`src/rtl/sram_fifo_pkg.sv`:
```
// -----------------------------------------------------------------------------
// sram_fifo_pkg
//   Shared constants and types for the SRAM-backed FIFO controller.
//   - Macro geometry (16 x 128, 4-bit addresses).
//   - Output-queue depth and occupancy widths.
//   - Port-group structs for the macro write and read ports.
//   - A debug struct exposing the controller bookkeeping for checkers.
//   - oq_wrap: modulo-3 index helper for the output queue.
// -----------------------------------------------------------------------------
package sram_fifo_pkg;

    localparam int SRAM_DATA_W = 128;
    localparam int SRAM_DEPTH  = 16;
    localparam int SRAM_ADDR_W = 4;

    localparam int OQ_DEPTH = 3;
    localparam int OQ_CNT_W = 2;
    localparam int CNT_W    = 5;

    // Macro write port group: active-low enable, address, data.
    typedef struct packed {
        logic                   web;
        logic [SRAM_ADDR_W-1:0] aa;
        logic [SRAM_DATA_W-1:0] d;
    } sram_wr_t;

    // Macro read port group: active-low enable, address.
    typedef struct packed {
        logic                   reb;
        logic [SRAM_ADDR_W-1:0] ab;
    } sram_rd_t;

    // Internal bookkeeping made visible for assertions and benches.
    typedef struct packed {
        logic [SRAM_ADDR_W-1:0] wptr;
        logic [SRAM_ADDR_W-1:0] rptr;
        logic [CNT_W-1:0]       scnt;
        logic                   inflight;
        logic [OQ_CNT_W-1:0]    oq_cnt;
    } fifo_dbg_t;

    // Reduce a small sum (0..4) to an output-queue slot index (0..2).
    function automatic logic [OQ_CNT_W-1:0] oq_wrap(input logic [OQ_CNT_W:0] v);
        return (v >= 3'd3) ? 2'(v - 3'd3) : v[OQ_CNT_W-1:0];
    endfunction

endpackage

```
`src/rtl/sram_fifo_ctrl_if.sv`:
```
// -----------------------------------------------------------------------------
// sram_fifo_ctrl_if
//   Enqueue and dequeue valid/ready handshakes of the SRAM FIFO.
//   A transfer happens on a clock edge where valid and ready are both high;
//   the sender holds valid and data stable until that edge, and valid never
//   depends combinationally on ready.
//   Modports:
//     master : producer/consumer side (drives in_valid/in_data/out_ready)
//     slave  : FIFO side (drives in_ready/out_valid/out_data)
// -----------------------------------------------------------------------------
interface sram_fifo_ctrl_if
    import sram_fifo_pkg::*;
#(
    parameter int DATA_W = SRAM_DATA_W
);
    logic              in_valid;
    logic              in_ready;
    logic [DATA_W-1:0] in_data;
    logic              out_valid;
    logic              out_ready;
    logic [DATA_W-1:0] out_data;

    modport master (
        output in_valid, in_data, out_ready,
        input  in_ready, out_valid, out_data
    );

    modport slave (
        input  in_valid, in_data, out_ready,
        output in_ready, out_valid, out_data
    );
endinterface

```
`src/rtl/sram_fifo_outq.sv`:
```
// -----------------------------------------------------------------------------
// sram_fifo_outq
//   Three-entry register FIFO holding data returned by the SRAM macro.
//   Ports:
//     clock, reset   : clock, asynchronous active-high reset
//     flush          : synchronous clear (wins over push/pop)
//     push/push_data : write one entry (caller guarantees room)
//     pop            : drop the head (caller guarantees cnt != 0)
//     cnt            : occupancy 0..3
//     head           : oldest entry, meaningful when cnt != 0
// -----------------------------------------------------------------------------
module sram_fifo_outq
    import sram_fifo_pkg::*;
#(
    parameter int W = SRAM_DATA_W
) (
    input  logic                clock,
    input  logic                reset,
    input  logic                flush,
    input  logic                push,
    input  logic [W-1:0]        push_data,
    input  logic                pop,
    output logic [OQ_CNT_W-1:0] cnt,
    output logic [W-1:0]        head
);

    logic [W-1:0]        mem [OQ_DEPTH];
    logic [OQ_CNT_W-1:0] hd;
    logic [OQ_CNT_W-1:0] tail;

    // Tail is head + occupancy; with push and pop together the write slot is
    // never the head because pop implies cnt != 0.
    assign tail = oq_wrap({1'b0, hd} + {1'b0, cnt});
    assign head = mem[hd];

    always_ff @(posedge clock or posedge reset) begin
        if (reset) begin
            hd  <= '0;
            cnt <= '0;
        end else if (flush) begin
            hd  <= '0;
            cnt <= '0;
        end else begin
            if (pop) begin
                hd <= oq_wrap({1'b0, hd} + 3'd1);
            end
            if (push && !pop) begin
                cnt <= cnt + 2'd1;
            end else if (pop && !push) begin
                cnt <= cnt - 2'd1;
            end
        end
    end

    // Storage needs no reset: entries are only read when counted.
    always_ff @(posedge clock) begin
        if (push) begin
            mem[tail] <= push_data;
        end
    end

endmodule

```
`src/rtl/sram_fifo_ctrl.sv`:
```
// -----------------------------------------------------------------------------
// sram_fifo_ctrl
//   Turns a 16x128 two-port SRAM macro (one write port, one synchronous read
//   port with one-cycle latency) into a valid/ready FIFO. Read data is caught
//   in a 3-entry register queue so the output runs at one entry per cycle.
//   Ports:
//     clock, reset : sole clock, asynchronous active-high reset
//     flush        : synchronous clear of all contents
//     bus          : enqueue (in_*) and dequeue (out_*) handshakes
//     count        : SRAM entries + in-flight read + output queue (0..19)
//     sram_web/aa/d: macro write port (enable active-low)
//     sram_reb/ab  : macro read port (enable active-low)
//     sram_q       : macro read data, valid the cycle after sram_reb low
//     dbg          : pointers and occupancy bookkeeping
// -----------------------------------------------------------------------------
module sram_fifo_ctrl
    import sram_fifo_pkg::*;
#(
    parameter int DATA_W = SRAM_DATA_W,
    parameter int DEPTH  = SRAM_DEPTH,
    parameter int ADDR_W = SRAM_ADDR_W
) (
    input  logic                clock,
    input  logic                reset,
    input  logic                flush,
    sram_fifo_ctrl_if.slave     bus,
    output logic [CNT_W-1:0]    count,
    output logic                sram_web,
    output logic [ADDR_W-1:0]   sram_aa,
    output logic [DATA_W-1:0]   sram_d,
    output logic                sram_reb,
    output logic [ADDR_W-1:0]   sram_ab,
    input  logic [DATA_W-1:0]   sram_q,
    output fifo_dbg_t           dbg
);

    localparam logic [CNT_W-1:0] FULL_CNT = CNT_W'(DEPTH);

    logic [ADDR_W-1:0]   wptr;
    logic [ADDR_W-1:0]   rptr;
    logic [CNT_W-1:0]    scnt;
    logic                inflight;
    logic [OQ_CNT_W-1:0] oq_cnt;
    logic [DATA_W-1:0]   oq_head;

    logic     wr;
    logic     rd;
    logic     pop;
    sram_wr_t wr_port;
    sram_rd_t rd_port;

    // in_ready depends on registers only, never on out_ready.
    assign bus.in_ready = !flush && (scnt != FULL_CNT);

    // Reset gating keeps the macro idle while reset is asserted, even if
    // in_valid is high.
    assign wr = bus.in_valid && bus.in_ready && !reset;

    // Issue only when the returning word is guaranteed a queue slot. An
    // entry written this cycle is not yet in scnt, so it is never read on
    // the same edge that writes it.
    assign rd = !reset && !flush && (scnt != '0) &&
                (({1'b0, oq_cnt} + {2'b0, inflight}) < 3'(OQ_DEPTH));

    assign bus.out_valid = !flush && (oq_cnt != '0);
    assign bus.out_data  = oq_head;
    assign pop           = bus.out_valid && bus.out_ready;

    always_comb begin
        wr_port     = '0;
        wr_port.web = !wr;
        wr_port.aa  = wptr;
        wr_port.d   = bus.in_data;
        rd_port     = '0;
        rd_port.reb = !rd;
        rd_port.ab  = rptr;
    end

    assign sram_web = wr_port.web;
    assign sram_aa  = wr_port.aa;
    assign sram_d   = wr_port.d;
    assign sram_reb = rd_port.reb;
    assign sram_ab  = rd_port.ab;

    always_ff @(posedge clock or posedge reset) begin
        if (reset) begin
            wptr     <= '0;
            rptr     <= '0;
            scnt     <= '0;
            inflight <= 1'b0;
        end else if (flush) begin
            // Clearing inflight drops the word returning next cycle.
            wptr     <= '0;
            rptr     <= '0;
            scnt     <= '0;
            inflight <= 1'b0;
        end else begin
            if (wr) begin
                wptr <= wptr + ADDR_W'(1);
            end
            if (rd) begin
                rptr <= rptr + ADDR_W'(1);
            end
            inflight <= rd;
            if (wr && !rd) begin
                scnt <= scnt + CNT_W'(1);
            end else if (rd && !wr) begin
                scnt <= scnt - CNT_W'(1);
            end
        end
    end

    sram_fifo_outq #(
        .W (DATA_W)
    ) u_outq (
        .clock     (clock),
        .reset     (reset),
        .flush     (flush),
        .push      (inflight),
        .push_data (sram_q),
        .pop       (pop),
        .cnt       (oq_cnt),
        .head      (oq_head)
    );

    assign count = scnt + CNT_W'(inflight) + CNT_W'(oq_cnt);

    always_comb begin
        dbg          = '0;
        dbg.wptr     = wptr;
        dbg.rptr     = rptr;
        dbg.scnt     = scnt;
        dbg.inflight = inflight;
        dbg.oq_cnt   = oq_cnt;
    end

endmodule

```
`src/flat_wrapper.sv`:
```
// flat-port wrapper written by rule: the top's interface ports become plain ports
module sram_fifo_ctrl_flat import sram_fifo_pkg::*;
#(
    parameter int DATA_W = SRAM_DATA_W,
    parameter int DEPTH  = SRAM_DEPTH,
    parameter int ADDR_W = SRAM_ADDR_W
)
  (clock, reset, flush, count, sram_web, sram_aa, sram_d, sram_reb, sram_ab, sram_q, dbg, bus_in_valid, bus_in_data, bus_out_ready, bus_in_ready, bus_out_valid, bus_out_data);
  sram_fifo_ctrl_if #(.DATA_W(DATA_W)) bus_i ();
  input  logic clock;
  input  logic reset;
  input  logic flush;
  output logic [CNT_W-1:0] count;
  output logic sram_web;
  output logic [ADDR_W-1:0] sram_aa;
  output logic [DATA_W-1:0] sram_d;
  output logic sram_reb;
  output logic [ADDR_W-1:0] sram_ab;
  input  logic [DATA_W-1:0] sram_q;
  output fifo_dbg_t dbg;
  input wire logic [$bits(bus_i.in_valid)-1:0] bus_in_valid;
  input wire logic [$bits(bus_i.in_data)-1:0] bus_in_data;
  input wire logic [$bits(bus_i.out_ready)-1:0] bus_out_ready;
  output wire logic [$bits(bus_i.in_ready)-1:0] bus_in_ready;
  output wire logic [$bits(bus_i.out_valid)-1:0] bus_out_valid;
  output wire logic [$bits(bus_i.out_data)-1:0] bus_out_data;
  assign bus_i.in_valid = bus_in_valid;
  assign bus_i.in_data = bus_in_data;
  assign bus_i.out_ready = bus_out_ready;
  assign bus_in_ready = bus_i.in_ready;
  assign bus_out_valid = bus_i.out_valid;
  assign bus_out_data = bus_i.out_data;
  sram_fifo_ctrl #(.DATA_W(DATA_W), .DEPTH(DEPTH), .ADDR_W(ADDR_W)) u_core (.clock(clock), .reset(reset), .flush(flush), .bus(bus_i), .count(count), .sram_web(sram_web), .sram_aa(sram_aa), .sram_d(sram_d), .sram_reb(sram_reb), .sram_ab(sram_ab), .sram_q(sram_q), .dbg(dbg));
endmodule
```
`config.mk`:
```
export PLATFORM = ihp-sg13g2
export DESIGN_NAME = sram_fifo_ctrl_flat
export DESIGN_NICKNAME = d
export VERILOG_FILES = /design/src/rtl/sram_fifo_pkg.sv /design/src/rtl/sram_fifo_ctrl_if.sv /design/src/rtl/sram_fifo_outq.sv /design/src/rtl/sram_fifo_ctrl.sv /design/src/flat_wrapper.sv
export SDC_FILE = /design/constraint.sdc
export NUM_CORES = 1
export LEC_CHECK = 0
export BUFFER_PORTS_ARGS = -buffer_cell sg13g2_buf_2
export CORE_ASPECT_RATIO = 0.5
export CORE_MARGIN = 22
export CORE_UTILIZATION = 49
export DETAILED_ROUTE_END_ITERATION = 7
export PLACE_DENSITY = 0.88
export SLEW_MARGIN = 10
export SYNTH_ARGS = -nofsm -noshare
export SYNTH_HDL_FRONTEND = slang
export SYNTH_SLANG_ARGS = --single-unit
```
`constraint.sdc`:
```
create_clock -name clock -period 1.1 [get_ports clock]
set_clock_uncertainty 0.05 [all_clocks]
set_input_delay 0.22 -clock clock [delete_from_list [all_inputs] [get_ports clock]]
set_output_delay 0.22 -clock clock [all_outputs]
set_load 0.02 [all_outputs]
```
==> results_dict.tcl <==
set metrics [dict create \
    cp-end-kind "flop" \
    whs_ns 0.0932 \
    period_share_pct 146 \
    ys_warn_count 1 \
    via_count 15313 \
    syn_area_um2 35300 \
    clk_latency_ns 0.28 \
    fmax_mhz 623 \
    crit_path_frequent_cell "buf_8" \
    htreeDepth 3 \
    drv_fanout 0 \
    coreArea_um2 71700 \
    tns_ns -215.11 \
    crit_slowest_cell "dfrbpq_2" \
    cts_hold_buf 0 \
    synth_cell_types 31 \
    layout-drive-gt1-share_pct 29.5 \
    vias_per_cell 6.25 \
    top_level_ports 550 \
    drv_slew 0 \
    r2r_cells 9 \
    worstReg2RegStart "u_core.u_outq.hd[0]$_DFFE_PP0P_" \
    antenna_found_initial 0 \
    grt_overflow_total 0 \
    worstMarginPinSlew_ns 0.294 \
    startpoint_type "flop" \
    nWellTaps 0 \
    path_clk_slew_ns 0.03 \
    seq_area_frac_synth_pct 55.8 \
    syn_to_final_growth_pct 33.1 \
    drt_wl_total_um 85500 \
    grt.total_usage_pct 9.67 \
    peakVddDrop_mv 22.4 \
    ant_nets 0 \
    gp_congestion 0.480 \
    diodes 0 \
    drtIter0Drc 1215 \
    numCtsBuffers 60 \
    grt_util_metal2_pct 27.9 \
    cts_buffer_depth 3 \
    fin_crit_ns 1.60 \
    cp.required_ns 1.21 \
    busiest_layer "Metal2" \
    post-route-util_pct 65.6 \
    cp_data_arrival_time_ns 1.72 \
    setup_viol 539 \
    cts.sink_count 402 \
    die_w_um 424 \
    maxCapViolCount 0 \
    start_util_pct 49.3 \
    dieArea_um2 99100 \
    path_cells "buf_2, xnor2_1, o21ai_1, mux2_1, and2_2, buf_8, buf_8, buf_8, mux2_1" \
    hold_viol 0 \
    min-delay-start "sram_q[44]" \
    power_density_nw_per_um2 1120 \
    worstHoldPathCells 2 \
    grt_start_max_net_pins 9 \
    holdPathEnd "u_core.u_outq.mem[0][44]$_DFFE_PP_" \
    cts_tree "built" \
    fin_ws_ns -0.505 \
    post_synth.cell_area_avg_um2 21.1 \
    violations "setup timing" \
    hp-class "input port to flop" \
    grt_pass1_wl_um 113000 \
    die_h_um 234 \
    root_buffer "buf_16" \
    finalPower_w 0.0528 \
    ys_ff_latch 402 \
    drt_pass1_iterations 5 \
    syn_inst 1675 \
    drc 0 \
    r2r-end "u_core.u_outq.mem[1][97]$_DFFE_PP_" \
    num_rows 50 \
    grtUsagemetal3_pct 11.1 \
    use_metal4_pct 1.62 \
    num-fill-cells 2868 \
    crit_fanout 8 \
    critPathMaxStageDelay_ns 0.22 \
    ff2ff_setup_slack_ns -0.50 \
    finalNetCount 2709 \
    wire_per_inst_um 34.9 \
    slew_headroom_pct 88.3 \
    numPortBuffers 293 \
    status "finished, violations left" \
    path_class "flop to flop" \
    rsz0062_at_grt "yes" \
    hpwl_um 55600 \
    grt_pass1_vias 14819 \
    p_leak_nw 2060 \
    pre_cts_slack_ns -0.337 \
]
-- per-stage QoR --
stage,instance area [um^2],instances
after floorplan,38600,2058
after global placement,41000,2350
after detailed placement,41100,2352
after CTS,45300,2430
after global routing,47000,2452
final,47000,2452
-- report_power, final --
group          switching, W  internal [W]
clock               0.00448       0.00871
sequential          0.00183        0.0258
combinational       0.00575       0.00633
total                0.0121        0.0408
-- logic make-up (layout without fill, tap and decap cells) --
family / Yosys count / after routing / synth area share [%]
flip-flops: 402 / 402 / 55.8
multiplexers: 390 / 390 / 20.0
AND/OR/NAND/NOR: 326 / 326 / 7.76
AO/OA/AOI/OAI: 277 / 277 / 7.17
buffers and inverters: 261 / 655 / 8.52
XOR/XNOR: 18 / 18 / 0.740
other: 1 / 384 / 0.0205
-- cells in the final DEF, fill, tap and decap left out, types with 4 or more instances in the layout --
master / synthesis / routed
dfrbpq_1: 402 / 394
mux2_1: 390 / 390
tiehi: 1 / 384
buf_2: 5 / 343
o21ai_1: 138 / 138
nand2_1: 135 / 131
buf_16: 13 / 112
buf_8: 36 / 93
buf_1: 195 / 87
nor2b_2: 0 / 77
a21oi_1: 135 / 72
a21oi_2: 0 / 63
nor2b_1: 130 / 53
nor2_1: 17 / 15
buf_4: 5 / 13
nand3_1: 11 / 11
xnor2_1: 10 / 10
xor2_1: 8 / 8
dfrbpq_2: 0 / 8
nand2b_1: 7 / 7
inv_1: 7 / 6
nor2_2: 2 / 4
nand2_2: 0 / 4
nand4_1: 4 / 4
and2_1: 5 / 4
nand3b_1: 4 / 4
-- area by class of cell --
type	count	area (um^2)	share of cell area, %
Timing Repair Buffer	582	8210	17.5
Inverter	7	39.9	0.0849
Clock buffer	66	2990	6.37
Sequential cell	402	19700	41.9
Multi-Input combinational cell	1011	13300	28.2
Tie cell	384	2790	5.93
-- registers in the layout, indices dropped and copies added (netlist names) --
| register | cells |
|---|---|
| u_core.u_outq.mem | 384 |
| u_core.sram_ab | 4 |
| u_core.scnt | 5 |
| u_core.u_outq.hd | 2 |
| u_core.inflight | 1 |
| u_core.sram_aa | 4 |
| u_core.u_outq.cnt | 2 |
-- cell usage after synthesis --
| master | count | area share [%] |
|---|---|---|
| buf_8 | 36 | 2.4 |
| or2_2 | 2 | 0.062 |
| a21o_1 | 2 | 0.072 |
| nand3b_1 | 4 | 0.14 |
| dfrbpq_1 | 402 | 56 |
| buf_16 | 13 | 1.7 |
| and2_1 | 5 | 0.13 |
| nor2_2 | 2 | 0.062 |
| nor4_2 | 1 | 0.062 |
| nand2_1 | 135 | 2.8 |
| nor3_1 | 2 | 0.051 |
| buf_2 | 5 | 0.13 |
| nand3_1 | 11 | 0.28 |
| o21ai_1 | 138 | 3.5 |
| nor4_1 | 2 | 0.062 |
| or3_1 | 2 | 0.072 |
| a221oi_1 | 2 | 0.082 |
| xnor2_1 | 10 | 0.41 |
| inv_1 | 7 | 0.11 |
| xor2_1 | 8 | 0.33 |
| nand4_1 | 4 | 0.12 |
| nand2b_1 | 7 | 0.18 |
| nor2_1 | 17 | 0.35 |
| mux2_1 | 390 | 20 |
| a21oi_1 | 135 | 3.5 |
| tiehi | 1 | 0.021 |
| buf_4 | 5 | 0.21 |
| and4_1 | 1 | 0.041 |
| nor2b_1 | 130 | 3.3 |
| or2_1 | 1 | 0.026 |
| buf_1 | 195 | 4.0 |
-- layer usage --
| layer | share of wire (%) | wire length, um |
|---|---|---|
| Metal2 | 58 | 49800 |
| Metal3 | 31 | 26800 |
| Metal4 | 10 | 8910 |
| Metal5 | 0.033 | 28 |
-- worst max-delay path: cells and delay by family, from the launching register on --
kind / cells / cell delay [ns]
AO/OA/AOI/OAI: 1 / 0.19
XOR/XNOR: 1 / 0.16
buffers and inverters: 4 / 0.41
flip-flops: 1 / 0.22
multiplexers: 2 / 0.30
AND/OR/NAND/NOR: 1 / 0.16
-- how the worst max path moves through the flow --
stage	start	to
3_5_place_dp	u_core.u_outq.hd[0]$_DFFE_PP0P_	u_core.u_outq.mem[1][10]$_DFFE_PP_
6_report	u_core.u_outq.hd[0]$_DFFE_PP0P_	u_core.u_outq.mem[1][97]$_DFFE_PP_
2_1_floorplan	u_core.u_outq.cnt[0]$_DFFE_PP0P_	u_core.u_outq.mem[1][100]$_DFFE_PP_
3_3_place_gp	u_core.u_outq.hd[0]$_DFFE_PP0P_	u_core.u_outq.mem[1][117]$_DFFE_PP_
5_1_grt	u_core.u_outq.hd[0]$_DFFE_PP0P_	u_core.u_outq.mem[0][11]$_DFFE_PP_
4_1_cts	u_core.u_outq.hd[0]$_DFFE_PP0P_	bus_out_data[110]
-- timing repair --
| item | CTS | global route |
|---|---|---|
| setup buffers | 14 | 22 |
| cloned | 0 | 0 |
| pin swaps | 53 | 81 |
| endpoints found under the setup margin | 536 | 538 |
| resized for setup | 174 | 188 |
(Power assumes the default switching activity.)
